<file path="src/rtl/multicycle_controller_pkg.sv">
// Shared encodings for the multicycle control FSM:
// states, opcodes, mux selects and small decode helpers.
package multicycle_controller_pkg;

    typedef enum logic [3:0] {
        S_FETCH    = 4'd0,
        S_DECODE   = 4'd1,
        S_EXECUTE  = 4'd2,
        S_ALUWB    = 4'd3,
        S_MEMADR   = 4'd4,
        S_MEMREAD  = 4'd5,
        S_MEMWB    = 4'd6,
        S_MEMWRITE = 4'd7,
        S_BRANCH   = 4'd8,
        S_FAULT    = 4'd9
    } state_e;

    localparam logic [2:0] OP_ADD = 3'b000;
    localparam logic [2:0] OP_SUB = 3'b001;
    localparam logic [2:0] OP_MOV = 3'b010;
    localparam logic [2:0] OP_CMP = 3'b011;
    localparam logic [2:0] OP_LDR = 3'b100;
    localparam logic [2:0] OP_STR = 3'b101;
    localparam logic [2:0] OP_BEQ = 3'b110;
    localparam logic [2:0] OP_B   = 3'b111;

    localparam logic [1:0] SRCA_PC   = 2'b00;
    localparam logic [1:0] SRCA_REG  = 2'b01;
    localparam logic [1:0] SRCA_ZERO = 2'b10;

    localparam logic [1:0] SRCB_REG  = 2'b00;
    localparam logic [1:0] SRCB_IMM  = 2'b01;
    localparam logic [1:0] SRCB_FOUR = 2'b10;

    localparam logic [1:0] RES_ALUOUT = 2'b00;
    localparam logic [1:0] RES_MEM    = 2'b01;
    localparam logic [1:0] RES_ALU    = 2'b10;

    localparam logic ALU_ADD = 1'b0;
    localparam logic ALU_SUB = 1'b1;

    function automatic logic is_sub(input logic [2:0] op);
        return (op == OP_SUB) || (op == OP_CMP);
    endfunction

    function automatic logic is_wait(input state_e s);
        return (s == S_FETCH) || (s == S_MEMREAD) || (s == S_MEMWRITE);
    endfunction

endpackage

</file>
<file path="src/rtl/multicycle_controller_mem_wait_timer.sv">
// Counts consecutive memory wait cycles; flags the cycle that
// would be the TIMEOUT-th consecutive low MemReady cycle.
module mem_wait_timer #(
    parameter int unsigned TIMEOUT = 15
) (
    input  logic clk,
    input  logic reset,
    input  logic clr,
    input  logic en,
    output logic timeout
);

    logic [7:0] cnt_q;
    logic [7:0] cnt_d;

    always_comb begin
        cnt_d = cnt_q;
        if (clr) begin
            cnt_d = 8'd0;
        end else if (en) begin
            cnt_d = cnt_q + 8'd1;
        end
    end

    // cnt_q holds earlier low cycles, so this one makes TIMEOUT
    assign timeout = en && (cnt_q == 8'(TIMEOUT - 1));

    always_ff @(posedge clk or posedge reset) begin
        if (reset) begin
            cnt_q <= 8'd0;
        end else begin
            cnt_q <= cnt_d;
        end
    end

endmodule

</file>
<file path="src/rtl/multicycle_controller.sv">
// Multicycle control FSM sequencing the shared ALU, register file
// and unified memory, with zero flag and memory wait timeout.
module multicycle_controller
    import multicycle_controller_pkg::*;
#(
    parameter int unsigned MEM_TIMEOUT = 15
) (
    input  logic       clk,
    input  logic       reset,
    input  logic [2:0] InstrCode,
    input  logic       ALUFlags,
    input  logic       MemReady,
    output logic       PCWrite,
    output logic       IRWrite,
    output logic       MemRead,
    output logic       MemWrite,
    output logic       AdrSrc,
    output logic       RegWrite,
    output logic [1:0] ALUSrcA,
    output logic [1:0] ALUSrcB,
    output logic [1:0] ResultSrc,
    output logic       ALUControl,
    output logic       ZFlag,
    output logic       Fault
);

    state_e state_q;
    state_e state_d;
    logic   zflag_q;
    logic   zflag_d;
    logic   wait_en;
    logic   wait_clr;
    logic   timeout;

    assign wait_en  = is_wait(state_q) && !MemReady;
    assign wait_clr = (state_d != state_q);

    mem_wait_timer #(
        .TIMEOUT(MEM_TIMEOUT)
    ) u_timer (
        .clk    (clk),
        .reset  (reset),
        .clr    (wait_clr),
        .en     (wait_en),
        .timeout(timeout)
    );

    always_comb begin
        state_d = state_q;
        zflag_d = zflag_q;
        case (state_q)
            S_FETCH: begin
                if (MemReady)     state_d = S_DECODE;
                else if (timeout) state_d = S_FAULT;
            end
            S_DECODE: begin
                case (InstrCode)
                    OP_LDR, OP_STR: state_d = S_MEMADR;
                    OP_BEQ, OP_B:   state_d = S_BRANCH;
                    default:        state_d = S_EXECUTE;
                endcase
            end
            S_EXECUTE: begin
                if (is_sub(InstrCode)) zflag_d = ALUFlags;
                state_d = (InstrCode == OP_CMP) ? S_FETCH : S_ALUWB;
            end
            S_ALUWB: state_d = S_FETCH;
            S_MEMADR: begin
                state_d = (InstrCode == OP_STR) ? S_MEMWRITE : S_MEMREAD;
            end
            S_MEMREAD: begin
                if (MemReady)     state_d = S_MEMWB;
                else if (timeout) state_d = S_FAULT;
            end
            S_MEMWB: state_d = S_FETCH;
            S_MEMWRITE: begin
                if (MemReady)     state_d = S_FETCH;
                else if (timeout) state_d = S_FAULT;
            end
            S_BRANCH: state_d = S_FETCH;
            S_FAULT:  state_d = S_FAULT;
            default:  state_d = S_FETCH;
        endcase
    end

    always_comb begin
        PCWrite    = 1'b0;
        IRWrite    = 1'b0;
        MemRead    = 1'b0;
        MemWrite   = 1'b0;
        AdrSrc     = 1'b0;
        RegWrite   = 1'b0;
        ALUSrcA    = SRCA_PC;
        ALUSrcB    = SRCB_REG;
        ResultSrc  = RES_ALUOUT;
        ALUControl = ALU_ADD;
        Fault      = 1'b0;
        case (state_q)
            S_FETCH: begin
                MemRead   = 1'b1;
                ALUSrcB   = SRCB_FOUR;
                ResultSrc = RES_ALU;
                IRWrite   = MemReady;
                PCWrite   = MemReady;
            end
            S_EXECUTE: begin
                ALUSrcA    = SRCA_REG;
                ALUControl = is_sub(InstrCode) ? ALU_SUB : ALU_ADD;
            end
            S_ALUWB:  RegWrite = 1'b1;
            S_MEMADR: begin
                ALUSrcA = SRCA_REG;
                ALUSrcB = SRCB_IMM;
            end
            S_MEMREAD: begin
                MemRead = 1'b1;
                AdrSrc  = 1'b1;
            end
            S_MEMWB: begin
                RegWrite  = 1'b1;
                ResultSrc = RES_MEM;
            end
            S_MEMWRITE: begin
                MemWrite = 1'b1;
                AdrSrc   = 1'b1;
            end
            S_BRANCH: begin
                ALUSrcB   = SRCB_IMM;
                ResultSrc = RES_ALU;
                PCWrite   = (InstrCode == OP_B) ||
                            ((InstrCode == OP_BEQ) && zflag_q);
            end
            S_FAULT:  Fault = 1'b1;
            default:  ;
        endcase
        // Strobes must be quiet for the whole reset pulse, not just after the edge
        if (reset) begin
            PCWrite    = 1'b0;
            IRWrite    = 1'b0;
            MemRead    = 1'b0;
            MemWrite   = 1'b0;
            AdrSrc     = 1'b0;
            RegWrite   = 1'b0;
            ALUSrcA    = SRCA_PC;
            ALUSrcB    = SRCB_REG;
            ResultSrc  = RES_ALUOUT;
            ALUControl = ALU_ADD;
            Fault      = 1'b0;
        end
    end

    assign ZFlag = zflag_q;

    always_ff @(posedge clk or posedge reset) begin
        if (reset) begin
            state_q <= S_FETCH;
            zflag_q <= 1'b0;
        end else begin
            state_q <= state_d;
            zflag_q <= zflag_d;
        end
    end

endmodule

</file>
<file path="config.mk">
export PLATFORM = ihp-sg13g2
export DESIGN_NAME = multicycle_controller
export DESIGN_NICKNAME = d
export VERILOG_FILES = /design/src/rtl/multicycle_controller_pkg.sv /design/src/rtl/multicycle_controller_mem_wait_timer.sv /design/src/rtl/multicycle_controller.sv
export SDC_FILE = /design/constraint.sdc
export NUM_CORES = 1
export LEC_CHECK = 0
export BUFFER_PORTS_ARGS = -buffer_cell sg13g2_buf_2
export CORE_AREA = 18 18 81 84
export DETAILED_ROUTE_END_ITERATION = 8
export DIE_AREA = 0 0 99 102
export GPL_TIMING_DRIVEN = 0
export PLACE_DENSITY = 0.71
export SYNTH_ARGS = -nofsm -noshare
export SYNTH_HDL_FRONTEND = slang
export SYNTH_SLANG_ARGS = --single-unit
export TNS_END_PERCENT = 50
</file>
<file path="constraint.sdc">
create_clock -name clk -period 2.6 [get_ports clk]
set_input_delay 0 -clock clk [delete_from_list [all_inputs] [get_ports clk]]
set_output_delay 0 -clock clk [all_outputs]
set_load 0.005 [all_outputs]
</file>
# == Yosys cells after proc, flatten, opt, wreduce, memory -nomap -nowiden ==
# Index checks and enable logic that the tools add are counted.
# op_classes
add_sub_neg,1
mul,0
div,0
n_lt_le_gt_ge,0
n_eq_ne,17
shift,0
muxes,33
n_bitwise,0
n_reduce_logical,19
# op_table
operator,n
$pmux W4 S7,1
$mux W1,17
$eq A4 B3 Y1 const B,4
$mux W4,4
$mux W8,2
$reduce_or A2 Y1,8
$eq A3 B3 Y1 const B,4
$mux W2,5
$add A8 B1 Y8 const B,1
$eq A4 B2 Y1 const B,2
$eq A4 B4 Y1 const B,2
$eq A8 B4 Y1 const B,1
$pmux W2 S2,2
$pmux W4 S2,1
$eq A4 B1 Y1 const B,1
$logic_not A4 Y1,1
$logic_or A1 B1 Y1,4
$ne A4 B4 Y1,1
$eq A3 B1 Y1 const B,1
$eq A3 B2 Y1 const B,1
$logic_and A1 B1 Y1,3
$pmux W1 S2,1
$reduce_and A2 Y1,1
$reduce_bool A2 Y1,1
$logic_not A1 Y1,1
# totals
register_bits,13
latch_bits,0
mem_bits_rw,0
romBits,0
elab_cells,73
memories,0

# == Logic depth before layout (Yosys ltp) ==
# Gate-level depths: netlist of the first run.
# depth
word_depth,10
mapped_depth,8
mapped_depth_nobuf,5

# == Cells and area by module ==
# A second synthesis of the first run with hierarchy kept.
# hier_totals
cells_unflattened,136
area_unflattened_um2,1925.0
# by_module_without_submodules
mod,instances,cells_each,area_per_inst_um2,seq_area_each_um2
multicycle_controller,1,93,1181.1,244.9
mem_wait_timer,1,43,743.9,391.9

# == Worst setup path before layout of the first run ==
# No wires, ideal clock.
# synth_path
path_kind,reg-to-reg
from,register u_timer.cnt_q[5]
to,register u_timer.cnt_q[1]
arrival_time_ns,1.103
required_time_ns,2.469
path_slack_ns,1.366
stages_incl_launch_ff,6
path_buffers,0
cell_sequence,dfrbpq_1 -> or4_1 -> nor4_2 -> a221oi_1 -> o21ai_1 -> nor3_1
# synth_between
elab_chain_cells,7
word_cells_on_any_way,10
# synth_lines
item,line,text
from (decl),multicycle_controller_mem_wait_timer.sv:13,logic [7:0] cnt_q;
from (signal assigned),multicycle_controller_mem_wait_timer.sv:32,cnt_q <= cnt_d;
$eq A8 B4 Y1 (*),multicycle_controller_mem_wait_timer.sv:26,assign timeout = en && (cnt_q == 8'(TIMEOUT - 1));
$logic_and A1 B1 Y1 (*),multicycle_controller_mem_wait_timer.sv:26,
$mux W4 (*),"multicycle_controller.sv:54, multicycle_controller.sv:73, multicycle_controller.sv:78",
"$mux W4, on equally long branches","multicycle_controller.sv:77, multicycle_controller.sv:53, multicycle_controller.sv:72",
$pmux W4 S7 (*),multicycle_controller.sv:51,case (state_q)
$ne A4 B4 Y1 (*),multicycle_controller.sv:36,assign wait_clr = (state_d != state_q);
$mux W8 or $reduce_bool A2 Y1 (tied branches),--,
# Mark *: on every way between the ends. The rest lies on a longest branch, timed or not.
# A chain may end at the register's enable or synchronous reset.

# == Worst setup path after layout of the first run ==
# layout_path
from,register state_q[3]
to,register u_timer.cnt_q[1]
# layout_between
elab_chain_cells,10
word_cells_on_any_way,19
# layout_lines
item,line,text
from (decl),multicycle_controller.sv:27,state_e state_q;
from (signal assigned),multicycle_controller.sv:159,state_q <= state_d;
$eq A4 B3 Y1 or $logic_not A4 Y1 (tied branches),"multicycle_controller_pkg.sv:47, multicycle_controller.sv:51",
$logic_or A1 B1 Y1 (2 in series),multicycle_controller_pkg.sv:47,return (s == S_FETCH) || (s == S_MEMREAD) || (s == S_MEMWRITE);
$logic_and A1 B1 Y1,multicycle_controller.sv:35,assign wait_en = is_wait(state_q) && !MemReady;
$logic_and A1 B1 Y1,multicycle_controller_mem_wait_timer.sv:26,
$mux W4,"multicycle_controller.sv:54, multicycle_controller.sv:73, multicycle_controller.sv:78",
"$mux W4, on equally long branches","multicycle_controller.sv:77, multicycle_controller.sv:53, multicycle_controller.sv:72",
$pmux W4 S7,multicycle_controller.sv:51,
$ne A4 B4 Y1,multicycle_controller.sv:36,
$mux W8 or $reduce_bool A2 Y1 (tied branches),--,
# Parallel ways exist; a longest one is shown, timed or not.

==> results of run 1 <==
layer usage:
metal / vias up / part of all wire
Metal1: 574 / -
Metal2: 544 / 0.56
Metal3: 43 / 0.39
Metal4: 3 / 0.044
Metal5: - / 0.0038
flip-flops by register name (all words and copies together) (netlist names):
register	count
state_q	4
ZFlag	1
u_timer.cnt_q	8
per-stage QoR:
step                      setup WS, ns  hold WS [ns]
final                            0.918        0.0238
after global routing             0.807        0.0122
after CTS                        0.964        0.0148
after detailed placement         0.990         0.191
after global placement            1.07         0.185
after floorplan                   1.37        0.0383
logic make-up after synthesis:
| logic type | Yosys count | share of synthesized area |
|---|---|---|
| compound gates | 25 | 0.138 |
| mux | 2 | 0.0190 |
| simple gates | 77 | 0.372 |
| xor+xnor | 9 | 0.0686 |
| buf+inv | 16 | 0.0638 |
| flops | 13 | 0.334 |
| other cells | 1 | 0.00381 |
where the power goes:
group,internal [mW],switching [mW]
sequential,0.319,0.0187
combinational,0.159,0.239
clock,0.0243,0.0372
total,0.503,0.295
cells in the final DEF (no fill, tap or decap), drive strengths merged, types with 3 or more instances in the layout:
master / instances
buf: 42
nand3: 6
nor4: 6
or2: 5
o21ai: 11
nor2: 10
nand2b: 10
a221oi: 5
xnor2: 3
nand4: 4
xor2: 6
and2: 7
nor2b: 4
nor3: 15
nand2: 7
a21oi: 6
inv: 7
dfrbpq: 13
cells in the mapped netlist:
cell / number / area [um2]
a21o_1: 2 / 25.4
a21oi_1: 6 / 54.4
a221oi_1: 5 / 72.6
a22oi_1: 1 / 10.8
and2_1: 7 / 63.5
buf_1: 9 / 65.3
buf_8: 1 / 23.6
dfrbpq_1: 13 / 637
inv_1: 6 / 32.7
mux2_1: 2 / 36.3
nand2_1: 7 / 50.8
nand2b_1: 10 / 90.7
nand3_1: 6 / 54.4
nand3b_1: 2 / 25.4
nand4_1: 4 / 43.5
nor2_1: 10 / 72.6
nor2b_1: 4 / 36.3
nor3_1: 15 / 136
nor4_1: 5 / 54.4
nor4_2: 1 / 21.8
o21ai_1: 11 / 99.8
or2_1: 5 / 45.4
or4_1: 1 / 14.5
tielo: 1 / 7.26
xnor2_1: 3 / 43.5
xor2_1: 6 / 87.1
layout make-up:
type                    instances  area (um2)
fillers                       251        1830
multi-input cells             113        1140
flip-flops and latches         13         637
repair buffers                 29         247
plain buffers                  10        88.9
inverters                       6        32.7
clock buffers                   3        27.2
tie cells                       1        7.26
clock inverters                 1        5.44
how the worst max path moves through the flow:
stage,startpoint,endpoint,slack (ns),depth (start not counted)
after floorplan,u_timer.cnt_q[5],u_timer.cnt_q[1],1.37,5
after global placement,u_timer.cnt_q[5],u_timer.cnt_q[7],1.07,5
after detailed placement,state_q[3],u_timer.cnt_q[6],0.99,8
after CTS,state_q[3],u_timer.cnt_q[1],0.96,8
after global routing,state_q[3],u_timer.cnt_q[1],0.81,8
final,state_q[3],u_timer.cnt_q[1],0.92,8
critical path, stage by stage, from the launching register on:
cell,delay (ns)
dfrbpq_1,0.20
buf_8,0.08
buf_1,0.13
or2_1,0.16
nor4_2,0.17
buf_1,0.21
a221oi_1,0.15
o21ai_1,0.35
nor3_1,0.12
==> results.toml, run 1 <==
[grt]
metal4_usage = 0
grt_pass1_vias = 1124
groute.usage.overall = 0.0605
grt_overflow_total = 0
grtUsagemetal2 = 0.171
antenna_found_initial = 0
grtUsagemetal3 = 0.0803
grt_pass1_wl_um = 6840
grt_max_degree = 9
top_usage_layer = "Metal2"

[detailed_routing]
drt_first_pass_iters = 4
antenna_left = 0
vias_per_cell = 6.61
wire_per_inst_um = 23.8
drcViolationCount = 0
wl_um = 4190
wl_metal4_um = 186
vias = 1164
drtIter0Drc = 123
routed-wl-metal3_um = 1620
drt-metal2-wl_um = 2370

[worst_setup_path]
r2r_end = "u_timer.cnt_q[1]"
startpoint_type = "flip-flop"
r2r_setup_slack_ns = 0.92
cp-end-kind = "flip-flop"
critPathArrivalTime_ns = 1.72
critPathKind = "flip-flop to flip-flop"
path_max_fanout = 8
reg2reg_depth = 8
reg2reg_from = "state_q[3]"
required_ns = 2.64

[layout]
stdcell_count = 176
fin_util = 0.545
n_antenna_cell = 0
fin_area_um2 = 2180
fin_nets = 184
drive_above_1_share = 0.142
area_delta_synth_final_pct = 14.7

[floorplanning]
io-pin-count = 22
die_area_um2 = 10100
die_width_um = 99
fp.coreArea_um2 = 4010
initial_utilization = 0.475
rows = 17
chipHeight_um = 102
n_tap_cell = 0

[cts]
cts_resized = 0
holdBufCountCts = 0
cts_sinks = 13
cts-root-buf = "buf_2"
cts_max_path_buffers = 2
numCtsBuffers = 3
clk_latency_ns = 0.17
path_clk_slew_ns = 0.07
cts_setup_buffers = 0
cts_tree = "built"
cts.htree.levels = 1

[timing]
fmax_mhz = 594
rsz0062_at_grt = "false"
final_max_slew_viol_count = 0
fin_tns_setup_ns = 0
post-route-min-period_ns = 1.68
post-route-period-util = 0.647
finalHoldViolations = 0
fin_worst_skew_ns = 0.00196
drv_fanout = 0
setup_violations = 0
slew_headroom = 0.852
timing_worst_slew_pin_value_ns = 0.371

[synthesis]
avgSynthCellArea_um2 = 13.3
ys_seq_area_frac = 0.334
syn_inst = 143
synth_nets = 150
post_synth_num_cell_types = 26
synth-seq-cells = 13
synth_area_um2 = 1910
yosysWarnings = 1

[min_path]
holdPathStages = 2
hold_path_class = "input pin to flip-flop"
min_from = "ALUFlags"
worstHoldEndpoint = "ZFlag"

[placement]
dp_cells = 172
hpwl_um = 3400
placed_area_um2 = 2150
portBuffers = 20
routabilityCongestion = 0.483

[power]
total_power_mw = 0.798
p_leak_nw = 119
p_per_area_nw_per_um2 = 365
vdd_ir_drop_max_mv = 1.89

[run]
max-cap-violations = 0

[run_status]
outcome = "complete, no violations"
Note: power is estimated with default switching activity, not from simulation.
==> inputs of run 2 (changes only) <==
Settings changed: ABC_AREA set to 1, PLACE_DENSITY 0.71 to 0.68.
Clock period 2.6 ns to 1.6 ns, I/O delays scaled along.
==> run 2 against run 1 <==
  * Count of clock-buffer cells in the layout stayed put
  * Synthesized area down 6.2%
  * Wire length down 22%
  * Die area unchanged
  * Power rose by 71%
  * Sequential power increased by 77%
  * Clock skew rose by 0.0071 ns
  * Non-clock buffer count fell by 9
  * Largest power group unchanged
  * Clock power grew 67%
  * Sequential share of layout area rose by 1.7 points
  * Critical path type unchanged
==> results.toml, run 2 <==
[worst_setup_path]
reg2reg_from = "state_q[2]"
cp-end-kind = "flip-flop"
critical-path-max-stage-delay_ns = 0.20
critPathArrivalTime_ns = 1.49
path_buf_inv = 3
r2r_setup_slack_ns = 0.16
cp_cell_sequence = "buf_8, buf_2, nor2_2, nand2_1, nand2_1, nand3_1, nand3_1, nand2_2, nand2_2, nand2_2, nor2b_2, inv_4, nor3_2"
required_ns = 1.64
cp_top_family = "simple AND/OR/NAND/NOR gates"
r2r_end = "u_timer.cnt_q[7]"
slowest_stage = "dfrbpq_1"
reg2reg_depth = 13
path_max_fanout = 8
critPathKind = "flip-flop to flip-flop"
path_common_cell = "nand2_2"
startpoint_type = "flip-flop"

[layout]
area_delta_synth_final_pct = 15.8
largest_register = "u_timer.cnt_q"
n_antenna_cell = 0
drive_above_1_share = 0.262
fin_nets = 180
largest_reg_flops = 8
final_cell_mix = "24 x nand2_1, 24 x buf_2, 21 x nor2_1, 18 x inv_1, 12 x dfrbpq_1"
fin_util = 0.516

[synthesis]
syn_inst = 141
post_synth_num_cell_types = 28
yosysWarnings = 1
yosys.cell_count.top_type = "nand2_1"
synthTopCellsByArea = "dfrbpq_1 36%, nand2_1 9.7%, nor2_1 8.5%, nor3_2 6.4%, nand3_1 5.6%"
synth_ff_type = "dfrbpq_1"
yosysTopAreaCell = "dfrbpq_1"
avgSynthCellArea_um2 = 12.7
synth_area_um2 = 1790
synth-seq-cells = 13
synth_nets = 148
yosys-top-cells-count = "24 x nand2_1, 21 x nor2_1, 17 x inv_1"
yosysTopAreaCellShare = 0.356
ys_seq_area_frac = 0.356

[grt]
grt_pass1_vias = 971
grt_overflow_total = 0
antenna_found_initial = 0
groute.usage.overall = 0.0493
grt_max_degree = 9
grt_pass1_wl_um = 5650

[floorplanning]
die_width_um = 99
die_area_um2 = 10100
fp.coreArea_um2 = 4010
n_tap_cell = 0
rows = 17
initial_utilization = 0.446
chipHeight_um = 102
io-pin-count = 22

[detailed_routing]
antenna_left = 0
wl_um = 3290
drt_first_pass_iters = 4
drtIter0Drc = 72
vias_per_cell = 5.63
vias = 969
drcViolationCount = 0
wire_per_inst_um = 19.1

[timing]
drv_fanout = 0
fmax_mhz = 693
fin_worst_skew_ns = 0.00907
timing_worst_slew_pin_value_ns = 0.253
post-route-period-util = 0.902
rsz0062_at_grt = "false"
slew_headroom = 0.899
post-route-min-period_ns = 1.44
setup_violations = 0
final_max_slew_viol_count = 0
fin_tns_setup_ns = 0
finalHoldViolations = 0

[cts]
cts_sinks = 13
cts.htree.levels = 1
clk_latency_ns = 0.17
cts_max_path_buffers = 2
cts_tree = "built"
cts-root-buf = "buf_2"
path_clk_slew_ns = 0.08
numCtsBuffers = 3

[placement]
portBuffers = 20
hpwl_um = 2710
routabilityCongestion = 0.507

[min_path]
hold_path_class = "input pin to flip-flop"
holdPathStages = 2
min_from = "ALUFlags"
worstHoldEndpoint = "ZFlag"

[run]
max-cap-violations = 0

[power]
p_leak_nw = 129
p_per_area_nw_per_um2 = 659
total_power_mw = 1.36
vdd_ir_drop_max_mv = 3.05

[run_status]
outcome = "complete, no violations"
==> run 2: through the flow <==
stage                     area [um2]  std cells  hold WS, ns  worst slack [ns]
after global routing            2070        172      0.00322            0.0131
after detailed placement        2000        165        0.194           0.00270
after floorplan                 1790        141       0.0379             0.381
after CTS                       2040        170      0.00960            0.0793
final                           2070        172       0.0149             0.156
after global placement          1970        161        0.190             0.122
==> run 2: how the worst max path moves through the flow <==
stage                     startpoint  cells after the start          endpoint
after floorplan           state_q[0]                     12  u_timer.cnt_q[7]
after global placement    state_q[0]                     12  u_timer.cnt_q[3]
after detailed placement  state_q[2]                     12  u_timer.cnt_q[1]
after CTS                 state_q[2]                     13  u_timer.cnt_q[7]
after global routing      state_q[1]                     11  u_timer.cnt_q[7]
final                     state_q[2]                     13  u_timer.cnt_q[7]
==> run 2: worst reg2reg max path, stage by stage, from the launching register on <==
cell and delay [ns]:
dfrbpq_1 0.20, buf_8 0.08, buf_2 0.12, nor2_2 0.11, nand2_1 0.12, nand2_1 0.06
nand3_1 0.14, nand3_1 0.10, nand2_2 0.06, nand2_2 0.04, nand2_2 0.05, nor2b_2 0.09
inv_4 0.08, nor3_2 0.09
==> run 2: power by group <==
group / internal [mW] / switching, mW
clock network: 0.0396 / 0.0633
registers: 0.545 / 0.0531
logic: 0.246 / 0.418
total: 0.830 / 0.534
==> run 2: routing by layer <==
layer,global-route usage,up-vias,wire [um]
Metal3,0.0821,18,1490
Metal4,0,0,72
Metal1,-,522,-
Metal2,0.118,429,1730
Metal5,0,-,0
==> run 2: what timing repair did <==
| action | 4_1_cts | 5_1_grt |
|---|---|---|
| hold buffers | 0 | 0 |
| setup buffers | 1 | 2 |
| setup endpoints to repair | 7 | 8 |
| resized for setup | 0 | 4 |
| pin swaps | 1 | 1 |
==> run 2: kinds of logic (layout without fill, tap and decap cells) <==
| family | after synthesis | in the layout | share of synthesized area |
|---|---|---|---|
| AND/OR/NAND/NOR | 88 | 88 | 0.445 |
| buffers and inverters | 23 | 54 | 0.0893 |
| flip-flops | 13 | 13 | 0.356 |
| AO/OA/AOI/OAI | 10 | 10 | 0.0548 |
| XOR/XNOR | 5 | 5 | 0.0406 |
| other | 1 | 1 | 0.00406 |
| multiplexers | 1 | 1 | 0.0102 |
==> run 2: cell type report <==
cell class | count | area [um2]
Fill cell | 243 | 1940
Multi-Input combinational cell | 104 | 998
Sequential cell | 13 | 639
Timing Repair Buffer | 27 | 234
Inverter | 20 | 122
Buffer | 3 | 38.1
Clock buffer | 3 | 27.2
Tie cell | 1 | 7.26
Clock inverter | 1 | 5.44
==> inputs of run 3 (changes only) <==
Settings changed: MAX_ROUTING_LAYER set to Metal4, RECOVER_POWER set to 50.
==> run 3 against run 2 <==
  * Critical path depth did not move
  * Worst setup slack is essentially flat
  * Combinational power fell by 3%
  * Non-clock buffer count did not move
  * Register-to-register slack barely moved
  * Count of clock-buffer cells in the layout unchanged
  * Utilization shrank 0.59 points
  * Sequential power is essentially flat
  * Die area stayed put
  * Critical path type unchanged
  * Largest cell class unchanged
==> results.toml, run 3 (synthesized netlist as in run 2, its figures left out) <==
[timing]
finalHoldViolations = 0
rsz0062_at_grt = "false"
fin_worst_skew_ns = 0.0101
setup_violations = 0
post-route-period-util = 0.902
timing_worst_slew_pin_value_ns = 0.268
post-route-min-period_ns = 1.44
final_max_slew_viol_count = 0
drv_fanout = 0
fmax_mhz = 693
slew_headroom = 0.893
fin_tns_setup_ns = 0

[detailed_routing]
drt-metal2-wl_um = 1770
wl_metal4_um = 63
drtIter0Drc = 55
routed-wl-metal3_um = 1450
wire_per_inst_um = 19.1
top_layer = "Metal4"
wl_um = 3280
drcViolationCount = 0
drt_first_pass_iters = 4
vias = 960
antenna_left = 0
vias_per_cell = 5.58

[worst_setup_path]
path_common_cell = "nand2_2"
cp_top_family = "simple AND/OR/NAND/NOR gates"
path_buf_inv = 3
required_ns = 1.64
cp.depth = 13
r2r_setup_slack_ns = 0.16
reg2reg_depth = 13
r2r_end = "u_timer.cnt_q[7]"
cp_cell_sequence = "buf_1, buf_2, nor2_2, nand2_1, nand2_1, nand3_1, nand3_1, nand2_2, nand2_2, nand2_2, nor2b_2, inv_4, nor3_2"
startpoint_type = "flip-flop"
path_max_fanout = 8
critPathKind = "flip-flop to flip-flop"
critical-path-max-stage-delay_ns = 0.18
reg2reg_from = "state_q[2]"
slowest_stage = "dfrbpq_1"
critPathArrivalTime_ns = 1.49
cp-end-kind = "flip-flop"

[min_path]
worstHoldEndpoint = "ZFlag"
holdPathStages = 2
hold_path_class = "input pin to flip-flop"
min_from = "ALUFlags"

[power]
comb_power_share = 0.479
p_int_mw = 0.809
seq_power_share = 0.444
vdd_ir_drop_max_mv = 2.67
total_power_mw = 1.34
p_per_area_nw_per_um2 = 656
clockPowerShare = 0.077
p_sw_frac = 0.397
p_leak_nw = 129
switchingPower_mw = 0.533

[layout]
largest_reg_flops = 8
drive_above_1_share = 0.233
largest_register = "u_timer.cnt_q"
n_antenna_cell = 0
area_delta_synth_final_pct = 14.5
fin_nets = 180
final_common_cell = "nand2_1"
final_cell_mix = "24 x nand2_1, 21 x nor2_1, 20 x buf_2, 18 x inv_1, 13 x buf_1"
fillCellCount = 244

[cts]
cts.htree.levels = 1
cts-root-buf = "buf_2"
path_clk_slew_ns = 0.08
numCtsBuffers = 3
clk_latency_ns = 0.17
cts_tree = "built"
cts_sinks = 13
cts_max_path_buffers = 2

[floorplanning]
initial_utilization = 0.446
die_area_um2 = 10100
n_tap_cell = 0
chipHeight_um = 102
rows = 17
fp.coreArea_um2 = 4010
die_width_um = 99
io-pin-count = 22

[grt]
antenna_found_initial = 0
grt_max_degree = 9
groute.usage.overall = 0.0681
grt_pass1_wl_um = 5650
grt_pass1_vias = 982
grt_overflow_total = 0

[run_status]
outcome = "complete, no violations"

[placement]
routabilityCongestion = 0.630
hpwl_um = 2710
portBuffers = 20

[run]
max-cap-violations = 0
run 3: timing repair:
action                     4_1_cts  5_1_grt
hold buffers                     0        0
setup endpoints to repair        7        8
cloned                           0        0
pin swaps                        1        1
setup buffers                    1        2
gates resized for setup          0        4
run 3: metrics by stage:
step,cell area [um2],utilization,cells,setup WS (ns),hold WS [ns]
final,2050,0.510,172,0.156,0.0135
after global routing,2050,0.510,172,0.00984,0.00322
after CTS,2040,0.508,170,0.0793,0.00960
after detailed placement,2000,0.498,165,0.00270,0.194
after global placement,1970,0.491,161,0.122,0.190
after floorplan,1790,-,141,0.381,0.0379
run 3: how the worst max path moves through the flow:
stage          startpoint               end  slack (ns)
6_report       state_q[2]  u_timer.cnt_q[7]        0.16
5_1_grt        state_q[2]  u_timer.cnt_q[5]        0.01
4_1_cts        state_q[2]  u_timer.cnt_q[7]        0.08
3_5_place_dp   state_q[2]  u_timer.cnt_q[1]       0.003
3_3_place_gp   state_q[0]  u_timer.cnt_q[3]        0.12
2_1_floorplan  state_q[0]  u_timer.cnt_q[7]        0.38
run 3: area by class of cell:
cell class / instances / area, um2 / share of cell area
Clock buffer: 3 / 27.2 / 0.0133
Timing Repair Buffer: 27 / 227 / 0.111
Buffer: 3 / 21.8 / 0.0106
Clock inverter: 1 / 5.44 / 0.00266
Inverter: 20 / 122 / 0.0594
Sequential cell: 13 / 639 / 0.312
Tie cell: 1 / 7.26 / 0.00355
Multi-Input combinational cell: 104 / 998 / 0.488
run 3: power groups by stage:
stage / registers, mW / clock network [mW] / logic, mW
global route: 0.603 / 0.119 / 0.724
global placement: 0.604 / 0 / 0.627
finish: 0.595 / 0.104 / 0.643
floorplan: 0.590 / 0 / 0.481
CTS: 0.593 / 0.107 / 0.651
detailed placement: 0.604 / 0 / 0.647
run 3: layer usage:
layer   GRT usage  vias up
Metal1          -      522
Metal2      0.118      419
Metal3     0.0821       19
Metal4          0        0
Metal5          -        -
